**src/rtl/pp_input_cond.sv**
```systemverilog
// Button conditioning for PP_1: two-flop sync, debounce, press pulses.
// A y press colliding with an x press is deferred one cycle.
module pp_input_cond #(
  parameter int unsigned DEB_CYCLES = 4,
  parameter int unsigned CNT_W      = 8
) (
  input  logic Clk,
  input  logic Rst,
  input  logic btn_x,
  input  logic btn_y,
  output logic x,
  output logic y,
  output logic x_stable,
  output logic y_stable
);

  localparam logic [CNT_W-1:0] CNT_MAX =
    CNT_W'(DEB_CYCLES - 1);
  localparam logic [CNT_W-1:0] CNT_ONE = CNT_W'(1);

  logic [1:0] meta_q;
  logic [1:0] sync_q;
  logic [1:0] stable_q;
  logic [1:0] stable_d;
  logic [1:0] press;

  logic [1:0][CNT_W-1:0] cnt_q;
  logic [1:0][CNT_W-1:0] cnt_d;

  logic x_q, x_d;
  logic y_q, y_d;
  logic y_pend_q, y_pend_d;
  logic y_req;

  // Index 0 is the x channel, index 1 the y channel.
  always_comb begin
    for (int i = 0; i < 2; i++) begin
      stable_d[i] = stable_q[i];
      cnt_d[i]    = '0;
      press[i]    = 1'b0;
      if (sync_q[i] != stable_q[i]) begin
        if (cnt_q[i] == CNT_MAX) begin
          stable_d[i] = sync_q[i];
          press[i]    = sync_q[i];
        end else begin
          cnt_d[i] = cnt_q[i] + CNT_ONE;
        end
      end
    end
  end

  // x always wins a collision; y waits in y_pend.
  always_comb begin
    y_req    = y_pend_q | press[1];
    x_d      = press[0];
    y_d      = y_req & ~press[0];
    y_pend_d = y_req & press[0];
  end

  always_ff @(posedge Clk or negedge Rst) begin
    if (!Rst) begin
      meta_q   <= '0;
      sync_q   <= '0;
      stable_q <= '0;
      cnt_q    <= '0;
      x_q      <= 1'b0;
      y_q      <= 1'b0;
      y_pend_q <= 1'b0;
    end else begin
      meta_q   <= {btn_y, btn_x};
      sync_q   <= meta_q;
      stable_q <= stable_d;
      cnt_q    <= cnt_d;
      x_q      <= x_d;
      y_q      <= y_d;
      y_pend_q <= y_pend_d;
    end
  end

  assign x        = x_q;
  assign y        = y_q;
  assign x_stable = stable_q[0];
  assign y_stable = stable_q[1];

endmodule
```
**config.mk**
```make
export PLATFORM = ihp-sg13g2
export DESIGN_NAME = pp_input_cond
export DESIGN_NICKNAME = d
export VERILOG_FILES = /design/src/rtl/pp_input_cond.sv
export SDC_FILE = /design/constraint.sdc
export NUM_CORES = 1
export LEC_CHECK = 0
export ABC_AREA = 1
export BUFFER_PORTS_ARGS = -buffer_cell sg13g2_buf_2
export CORE_AREA = 22 22 85 88
export DETAILED_ROUTE_END_ITERATION = 8
export DIE_AREA = 0 0 107 110
export PLACE_DENSITY_LB_ADDON = 0.15
export SLEW_MARGIN = 25
export SYNTH_ARGS = -nofsm -noshare
export SYNTH_HDL_FRONTEND = slang
export SYNTH_SLANG_ARGS = --single-unit
```
**constraint.sdc**
```tcl
create_clock -name Clk -period 1.3 [get_ports Clk]
set_clock_uncertainty 0.1 [all_clocks]
set_input_delay 0.26 -clock Clk [delete_from_list [all_inputs] [get_ports Clk]]
set_output_delay 0.26 -clock Clk [all_outputs]
set_load 0.05 [all_outputs]
```
# Word-level counts from Yosys, hierarchy flattened

Cells that the tools add are included.

Output and inout bits: 4
Flip-flop bits (word level): 25
Word-level logic and storage cells: 29
Input bits: 4

Equality and inequality tests: 4
$add $sub $neg: 2
Bitwise operators: 4
Muxes and demuxes: 8
Reduce and logical (&&, ||, !) cells: 2

Operators with widths:

| cell                  | number |
|---|---|
| $mux W8               | 4 |
| $add A8 B1 Y8 const B | 2 |
| $eq A8 B2 Y1 const B  | 2 |
| $mux W1               | 4 |
| $reduce_and A2 Y1     | 2 |
| $and A1 B1 Y1         | 2 |
| $ne A1 B1 Y1          | 2 |
| $not A1 Y1            | 1 |
| $or A1 B1 Y1          | 1 |

# Depth between registers and ports, before layout

Gate-level depths: netlist of the first run.

Word-level depth: 5
Depth in mapped cells: 6
Depth with buffers taken out: 6

# Worst setup path before layout of the first run

Ideal clock, no wire load.

Path type: reg-to-reg
From: register stable_q[0]
To: register cnt_q[3] in the netlist's numbering
Cell stages (with the launch flop): 4
Data arrival time: 742 ps
Setup slack: 329 ps
Path through: dfrbpq_1 > xor2_1 > inv_1 > nor3_1

RTL lines:

| what                   | RTL line | text |
|---|---|---|
| start, declared        | 23       | `logic [1:0] stable_q;` |
| start signal, assigned | 72       | `stable_q <= stable_d;` |
| end signal, assigned   | 73       | `cnt_q <= cnt_d;` |
| end, declared          | 27       | `logic [1:0][CNT_W-1:0] cnt_q;` |

==> results of run 1 <==
-- cells in the mapped netlist --
master	n	area [sq um]
nor4_1	4	43.5
nor3_1	11	99.8
nor2b_2	2	25.4
a21oi_1	1	9.07
xor2_1	1	14.5
inv_1	13	70.8
nand3b_1	1	12.7
nor2_1	17	123
nand2_1	5	36.3
nor2b_1	3	27.2
xnor2_1	1	14.5
dfrbpq_1	25	1220
nand4_1	2	21.8
o21ai_1	4	36.3
mux2_1	1	18.1
nor3_2	2	32.7
nand2b_2	2	29.0
nand3_1	5	45.4
and2_1	1	9.07
-- repair_timing --
item / in CTS / in global routing
endpoints found under the hold margin: 0 / 1
hold buffers: 0 / 1
setup endpoints to repair: 0 / 0
-- sequential cells by signal (all words and copies together), names as in the netlist --
register and count:
x 1, meta_q 2, cnt_q 16, stable_q 2, sync_q 2, y 1
y_pend_q 1
-- cells by family (layout without fill, tap and decap cells) --
family / after synthesis / count (layout) / synth area share [%]
and+or+nand+nor: 55 / 55 / 26.7
xor gates and xnor gates: 2 / 2 / 1.53
AOI/OAI and AO/OA: 5 / 5 / 2.39
buffers and inverters: 13 / 33 / 3.74
muxes: 1 / 1 / 0.958
DFF: 25 / 25 / 64.7
-- worst reg2reg max path, stage delays in order (launching register included) --
cell and delay [ns]:
dfrbpq_1 0.22, nand3_1 0.17, nor3_2 0.16, nand3_1 0.14, nand2b_2 0.05, nor2b_2 0.09
-- through the flow --
step / hold WS, ns / area, sq um / std cells / setup slack [ns]
after CTS: 0.0225 / 2050 / 120 / 0.249
after detailed placement: 0.0845 / 1990 / 112 / 0.276
after global routing: 0.0103 / 2060 / 121 / 0.123
final: 0.0352 / 2060 / 121 / 0.247
after floorplan: 0.0836 / 1890 / 101 / 0.329
after global placement: 0.0847 / 1990 / 112 / 0.288
-- power by group through the flow --
stage | registers [mW] | clock network (mW) | logic (mW)
2_1_floorplan | 1.30 | 0 | 0.138
3_3_place_gp | 1.26 | 0 | 0.264
3_5_place_dp | 1.26 | 0 | 0.264
4_1_cts | 1.24 | 0.252 | 0.266
5_1_grt | 1.25 | 0.283 | 0.295
6_report | 1.24 | 0.245 | 0.265
-- routing by layer --
layer   vias to the layer above  share of wire, %
Metal5                        -                 0
Metal4                        0              0.13
Metal3                        4                48
Metal2                      285                52
Metal1                      390                 -
-- worst paths after layout --
kind	cells after the start	slack, ns	start	to
setup / recovery	5	0.25	cnt_q[0]$_DFF_PN0_	cnt_q[7]$_DFF_PN0_
hold / removal	1	0.04	btn_y	meta_q[1]$_DFF_PN0_
setup reg to reg	5	0.25	cnt_q[0]$_DFF_PN0_	cnt_q[7]$_DFF_PN0_
hold reg to reg	0	0.11	meta_q[0]$_DFF_PN0_	sync_q[0]$_DFF_PN0_
max in group asynchronous	2	0.64	Rst	stable_q[1]$_DFFE_PN0P_
min in group asynchronous	1	0.17	Rst	cnt_q[4]$_DFF_PN0_
-- layout make-up --
type                    instances  area (sq um)  share of cell area (%)
clock buffers                   5          45.4                    2.20
clock inverters                 3          16.3                   0.791
inverters                      13          70.8                    3.43
multi-input cells              63           599                    29.0
flip-flops and latches         25          1220                    59.3
repair buffers                 12           109                    5.27
==> impl_results.md, run 1 <==
- Status: finished, final reports clean
- # Max-Cap Violations: 0
- CTS clock-pin slew for the worst setup and hold paths: 0.07 ns
- H-Tree Depth: 2
- Clock Latency Late Sink: ~0.21 ns
- Initial Util: roughly 47%
- Num tapcells: 0
- Overall Power: around 1.7 mW
- WL Metal4: 3 um
- Crit path kind: reg -> reg
- Min Tclk post-route: roughly 1.1 ns
- Number of nets in the layout: 124
- Mean routed wirelength per cell: 19.8 um
- Worst Path Required: 1.29 ns
- Final period utilization: between 80 and 90%
- Min-delay worst type: in -> reg
- Metal3 Usage GRT: 5.51%
- Synthesis-to-layout area growth: 9.00%
- CTS root buffer: buf_2
- Metal4 usage: 0%
- DRT iter0 DRCs: 30
- Pwr dens: around 850 nW/um^2
- Routed vias: 679
- Critical path's top delay family: simple AND/OR/NAND/NOR gates
- Synth Warn #: 1
- First-pass GRT wire length: 4080 um
- Metal2 usage: 7.68%
- Cells after Synth: 101
- Critical path arrival: between 1 and 1.5 ns
- Gr usage total: between 3 and 4%
- Synth Register Bits: 25
- Ports: 8
- Actual slew at the worst max-slew pin: 0.263 ns
- GR peak layer: Metal2
- Total gr overflow: 0
- Worst vdd ir: ~5.8 mV
- CP Max Fanout: 4
- Final Slew Violations: 0
- Seq/Total Area, Yosys: 64.7%
- Routed Antenna Nets: 0
- Die H: 110 um
- # setup viols final: 0
- Max frequency: 950 MHz
- Cells along the critical path: nand3_1, nor3_2, nand3_1, nand2b_2, nor2b_2
- CTS resizes: 0
- Placer Congestion: 0.466
- Unrepaired setup endpoints after global routing: false
- Share of cells above drive strength 1: 14.9%
- Number of global-route vias before repair: 730
- Sequential power share: 70.9%
- Core area: 4040 sq um
- Pin count of the biggest net entering global routing: 9
- Slew HR: 89.5%
- TritonCTS buffer count: 5
- Setup_tns: 0 ns
- Crit path top cell by count: nand3_1
- Antenna violations before repair: 0
- Setup Fix Bufs, Post-CTS: 0
- Routed wl Metal3: 1150 um
- Post-Synthesis Cell Area: between 1500 and 2000 sq um
- I/O Buffers: 7
- Sw Share: 22.4%
- Vias per cell: roughly 5.6
- CTS tree: done
- TritonRoute pass-1 iters: 4
- Metal2 WL: ~1200 um
- Synth unique cells: 19
- Slowest stage cell on the critical path: dfrbpq_1
- Clk network pwr share: 14.0%
- Max-fanout violation count: 0
- Util after Layout: 51.1%
- CP endpoint kind: register
- Row count: 17
- Diode count: 0
- CTS sink cnt: 25
- Leak pwr: 131 nW
- DP Wirelength: around 1800 um
- Syn_nets: roughly 110
- Hold Violations, Final: 0
- Worst Path Buf+Inv: 0
- Residual DRC count: 0
- Mapped Avg Cell Area: 18.8 sq um
- Die Wd: 107 um
- Most frequent cells in the layout: dfrbpq_1 (25), nor2_1 (17), inv_1 (16), buf_2 (12), nor3_1 (11)
- Delay of the slowest critical-path stage: between 0.2 and 0.25 ns
- Routed WL: 2390 um
- Internal: 1.36 mW
- Filler cells: 230
- Logic gate share of total power: 15.1%
- Net switching power: 392 uW
- Most common cell after layout, fill and taps aside: dfrbpq_1
- Clock Path Buffers: 2
- Startpoint types: register
- Die ar.: 11800 sq um
Note: power is estimated with default switching activity, not from simulation.
==> run 2: changes to the inputs <==
Clock period 1.3 ns to 1 ns, I/O delays scaled along.
==> run 2 against run 1 <==
Net effect:
- the run now ends with negative setup slack unresolved
- routed wire length rose by 14%
- sequential share of layout area fell by 5.0 points
- critical path depth unchanged
- largest cell class unchanged
==> impl_results.md, run 2 (same netlist as run 1, synthesis figures left out) <==
- Final Slew Violations: 0
- Crit path kind: reg -> reg
- Worst Hold Depth: 0
- Internal: 1.85 mW
- Routed WL: 2730 um
- First-pass GRT wire length: between 4000 and 5000 um
- Logic gate share of total power: roughly a fifth
- Residual DRC count: 0
- Cells along the critical path: nand3_1, buf_1, nor4_2, buf_1, nor3_2
- Share of cells above drive strength 1: around 26%
- Routed vias: 781
- Vias per cell: roughly 5.7
- Row count: 17
- Initial Util: between 40 and 50%
- Slew HR: 88.0%
- Leak pwr: 124 nW
- CTS sink cnt: 25
- Die Wd: 107 um
- Clock Path Buffers: 2
- Min-delay worst type: reg -> reg
- Top reg by flops: cnt_q
- H-Tree Depth: 2
- Number of global-route vias before repair: 766
- CP Max Fanout: 3
- Core area: 4040 sq um
- Antenna violations before repair: 0
- Hold Violations, Final: 0
- Critical path arrival: 1.00 ns
- Hold path start: meta_q[0]$_DFF_PN0_
- Sw Share: a little under a quarter
- Slowest stage cell on the critical path: dfrbpq_2
- Worst Path Buf+Inv: 2
- Mean routed wirelength per cell: roughly 20 um
- Clk network pwr share: between 10% and 20%
- Failing checks: negative setup slack
- Startpoint types: register
- Worst vdd ir: 7.47 mV
- Setup WS pre-CTS: 0.0131 ns
- Clock Latency Late Sink: 0.21 ns
- Critical path's top delay family: simple AND/OR/NAND/NOR gates
- Max frequency: ~990 MHz
- CTS root buffer: buf_2
- CP endpoint kind: register
- CTS clock-pin slew for the worst setup and hold paths: approximately 0.07 ns
- Delay of the slowest critical-path stage: approximately 0.21 ns
- Num tapcells: 0
- Crit path top cell by count: buf_1
- Routed Antenna Nets: 0
- Overall Power: 2.40 mW
- # Max-Cap Violations: 0
- Unrepaired setup endpoints after global routing: true
- Gr usage total: 3.58%
- Sequential power share: 67.2%
- Worst reg2reg setup slack: -0.01 ns
- R2R depth: 5
- Setup_tns: -0.0169 ns
- Final period utilization: 101%
- TritonCTS buffer count: 5
- # setup viols final: 2
- Filler cells: 210
- Pin count of the biggest net entering global routing: 9
- Synthesis-to-layout area growth: 20.0%
- Number of nets in the layout: 140
- TritonRoute pass-1 iters: 4
- Die ar.: 11800 sq um
- I/O Buffers: 7
- Net switching power: 549 uW
- Worst reg2reg path startpoint: cnt_q[10]$_DFF_PN0_
- Most common cell after layout, fill and taps aside: dfrbpq_1
- Max reg flops: 16
- Ports: 8
- Min Tclk post-route: 1.01 ns
- Hold path endpoint: sync_q[0]$_DFF_PN0_
- Worst Path Required: 0.99 ns
- Most frequent cells in the layout: dfrbpq_1 (19), nor2_1 (16), inv_1 (15), buf_1 (15), buf_2 (13)
- Crit path setup slack, layout: -0.0111 ns
- Total gr overflow: 0
- Placer Congestion: 0.466
- Pwr dens: roughly 1100 nW/um^2
- Diode count: 0
- Status: finished, violations left
- DRT iter0 DRCs: 12
- CTS tree: done
- Actual slew at the worst max-slew pin: around 0.3 ns
- Die H: 110 um
- Max-fanout violation count: 0
- DP Wirelength: 1940 um
- Worst R2R End: cnt_q[13]$_DFF_PN0_
run 2: cell count changes in the layout (fill, tap and decap cells not counted), sizes merged:
| cell | before | now |
|---|---|---|
| buf | 16 | 31 |
| dlygate4sd3 | 1 | 2 |
run 2: how the worst max path moves through the flow:
| stage | start | cells past startpoint | to |
|---|---|---|---|
| 5_1_grt | cnt_q[10]$_DFF_PN0_ | 5 | cnt_q[14]$_DFF_PN0_ |
| 6_report | cnt_q[10]$_DFF_PN0_ | 5 | cnt_q[13]$_DFF_PN0_ |
| 3_5_place_dp | cnt_q[0]$_DFF_PN0_ | 5 | cnt_q[7]$_DFF_PN0_ |
| 2_1_floorplan | stable_q[0]$_DFFE_PN0P_ | 3 | cnt_q[3]$_DFF_PN0_ |
| 4_1_cts | cnt_q[1]$_DFF_PN0_ | 5 | cnt_q[7]$_DFF_PN0_ |
| 3_3_place_gp | cnt_q[2]$_DFF_PN0_ | 5 | cnt_q[7]$_DFF_PN0_ |
run 2: power by group through the flow:
stage	Combinational, mW	Sequential [mW]	Clock (mW)
floorplan	0.179	1.69	0
detailed placement	0.377	1.63	0
CTS	0.415	1.60	0.327
global placement	0.372	1.62	0
finish	0.469	1.61	0.318
global route	0.515	1.62	0.366
run 2: per-stage QoR:
step	utilization (%)	std cells	hold slack, ns	cell area (sq um)
2_1_floorplan	-	101	0.0836	1890
3_3_place_gp	50.8	119	0.0857	2050
3_5_place_dp	50.8	119	0.0856	2050
4_1_cts	54.0	133	0.111	2180
5_1_grt	56.3	137	0.105	2270
6_report	56.3	137	0.108	2270
run 2: timing repair:
item                                    CTS  global route
hold endpoints to repair                  2             0
endpoints found under the setup margin    2            11
gates resized for setup                   3            13
hold buffers                              2             0
setup buffers                             4             4
pin swaps                                 3             5
run 2: final cells by class:
class	count	area [sq um]	area share, %
Sequential cell	25	1240	54.3
Timing Repair Buffer	28	267	11.7
Multi-Input combinational cell	63	637	28.0
Clock inverter	3	16.3	0.718
Clock buffer	5	45.4	2.00
Inverter	13	72.6	3.19
run 2: per-layer routing:
metal,vias to the layer above,GRT usage [%],routed length (um)
Metal3,4,5.86,1250
Metal4,0,0,16
Metal2,350,8.74,1470
Metal1,427,-,-
Metal5,-,0,0
==> run 3: changes to the inputs <==
Settings changed: CTS_BUF_LIST set to sg13g2_buf_4 sg13g2_buf_8, RECOVER_POWER set to 25.
==> run 3 against run 2 <==
Net effect:
- the flow still finishes with violations (negative setup slack)
- sequential share of layout area is 0.26 points lower
- die area stayed put
- fmax hardly changed
- critical path depth stayed put
- clock-buffer cell count stayed put
- power is 3.7% higher
- via count is 1.8% lower
- non-clock buffer count is 2 lower
- register-to-register slack hardly changed
- sequential power hardly changed
- utilization is 0.27 points higher
- global-route usage hardly changed
- largest cell class unchanged
- highest routed layer unchanged
==> impl_results.md, run 3 (same netlist as run 1, synthesis figures left out) <==
- Status: finished, violations left
- Failing checks: negative setup slack
- Unrepaired setup endpoints after global routing: true
- Num tapcells: 0
- Crit path launch: cnt_q[8]$_DFF_PN0_
- Filler cells: around 210
- Critical path's top delay family: simple AND/OR/NAND/NOR gates
- Actual slew at the worst max-slew pin: 0.287 ns
- Number of nets in the layout: 138
- Top reg by flops: cnt_q
- Total gr overflow: 0
- Gr usage total: between 3 and 4%
- Crit path setup slack, layout: -0.0120 ns
- CTS clock-pin slew for the worst setup and hold paths: ~0.05 ns
- Clock Path Buffers: 2
- Most common cell after layout, fill and taps aside: dfrbpq_1
- Max frequency: between 900 and 1000 MHz
- Number of global-route vias before repair: ~760
- Clock Latency Late Sink: 0.20 ns
- Finished layout cell area: 2280 sq um
- Slowest stage cell on the critical path: dfrbpq_2
- CTS tree: done
- DP Wirelength: a little under 2000 um
- Hold Slack: 0.104 ns
- Metal4 usage: 0%
- Leak pwr: roughly 120 nW
- Cells along the critical path: nand3_1, nor3_2, nand3_1, nand2b_2, nor2b_2
- Slew HR: 88.5%
- Hold path start: meta_q[0]$_DFF_PN0_
- Row count: 17
- Share of cells above drive strength 1: 23.0%
- I/O Buffers: 7
- Worst vdd ir: 2.85 mV
- Mean routed wirelength per cell: 20.0 um
- Worst reg2reg path startpoint: cnt_q[8]$_DFF_PN0_
- Delay of the slowest critical-path stage: 0.20 ns
- Die ar.: between 10000 and 15000 sq um
- Crit path top cell by count: nand3_1
- CTS root buffer: buf_4
- Final Slew Violations: 0
- Max reg flops: 16
- # Max-Cap Violations: 0
- Antenna violations before repair: 0
- TritonCTS buffer count: 5
- Worst Path Buf+Inv: 0
- Worst reg2reg setup slack: -0.01 ns
- Dpl cell area: 2050 sq um
- Final period utilization: 101%
- Min Tclk post-route: 1.01 ns
- Max-fanout violation count: 0
- Ports: 8
- Synthesis-to-layout area growth: 20.6%
- Core area: 4040 sq um
- Most frequent cells in the layout: dfrbpq_1 (19), inv_1 (16), nor2_1 (16), buf_1 (16), nor3_1 (9)
- Hold Violations, Final: 0
- Metal3 Usage GRT: between 5 and 6%
- CTS sink cnt: 25
- Pwr dens: 1090 nW/um^2
- Initial Util: between 40% and 50%
- H-Tree Depth: 2
- Diode count: 0
- Metal2 usage: 9.03%
- Die Wd: between 100 and 150 um
- Crit path kind: reg -> reg
- TritonRoute pass-1 iters: 4
- Residual DRC count: 0
- Worst Path Required: 0.98 ns
- Routed WL: 2700 um
- Routed Antenna Nets: 0
- # setup viols final: 1
- Die H: 110 um
- Min-delay worst type: reg -> reg
- DRT iter0 DRCs: 16
- Startpoint types: register
- CP Max Fanout: 4
- Placer Congestion: ~0.47
- Vias per cell: 5.68
- Routed vias: 767
- First-pass GRT wire length: 4410 um
- GR peak layer: Metal2
- Pin count of the biggest net entering global routing: 9
- Critical path arrival: 0.99 ns
- CP endpoint kind: register
-- run 3: cell count changes in the layout (fill, tap and decap cells not counted) --
cell / before / now
buf_2: 13 / 5
buf_4: 2 / 7
a21oi_1: 0 / 1
inv_2: 1 / 0
buf_1: 15 / 16
inv_1: 15 / 16
nor4_1: 3 / 2
a21oi_2: 1 / 0
nor4_2: 1 / 2
-- run 3: final timing paths --
check / end / cells past startpoint
worst max-delay path: cnt_q[15]$_DFF_PN0_ / 5
worst min-delay path: sync_q[0]$_DFF_PN0_ / 0
worst max register to register: cnt_q[15]$_DFF_PN0_ / 5
worst min register to register: sync_q[0]$_DFF_PN0_ / 0
max in group asynchronous: cnt_q[14]$_DFF_PN0_ / 2
min in group asynchronous: cnt_q[4]$_DFF_PN0_ / 1
-- run 3: final cells by class --
| type | count | area, sq um | area share (%) |
|---|---|---|---|
| sequential | 25 | 1240 | 54.1 |
| multi-input combinational | 63 | 642 | 28.1 |
| timing repair buffer | 26 | 247 | 10.8 |
| clock buffer | 5 | 72.6 | 3.18 |
| inverter | 13 | 70.8 | 3.10 |
| clock inverter | 3 | 16.3 | 0.715 |
-- run 3: through the flow --
| step | setup WS, ns | util, % | std cells | setup TNS, ns | total power [mW] |
|---|---|---|---|---|---|
| after floorplan | 0.0286 | - | 101 | 0 | 1.87 |
| after global placement | 0.0449 | 50.8 | 119 | 0 | 2.00 |
| after detailed placement | 0.0131 | 50.8 | 119 | 0 | 2.01 |
| after CTS | 0.00666 | 54.5 | 132 | 0 | 2.45 |
| after global routing | -0.0484 | 56.5 | 135 | -0.170 | 2.59 |
| final | -0.0120 | 56.5 | 135 | -0.0120 | 2.49 |
-- run 3: what timing repair did --
item / 4_1_cts / 5_1_grt
endpoints found under the setup margin: 1 / 9
setup buffers: 3 / 3
pin swaps: 3 / 5
endpoints found under the hold margin: 2 / 0
resized for setup: 3 / 11
hold buffers: 2 / 0
-- run 3: power by group --
part	switching (mW)	internal (mW)
clock network	0.220	0.194
logic	0.275	0.179
registers	0.0585	1.56
-- run 3: layer usage --
metal | wire [um] | share of wire [%] | up-vias
Metal5 | 0 | 0 | -
Metal1 | - | - | 426
Metal4 | 27 | 1.0 | 0
Metal2 | 1470 | 54 | 337
Metal3 | 1210 | 45 | 4
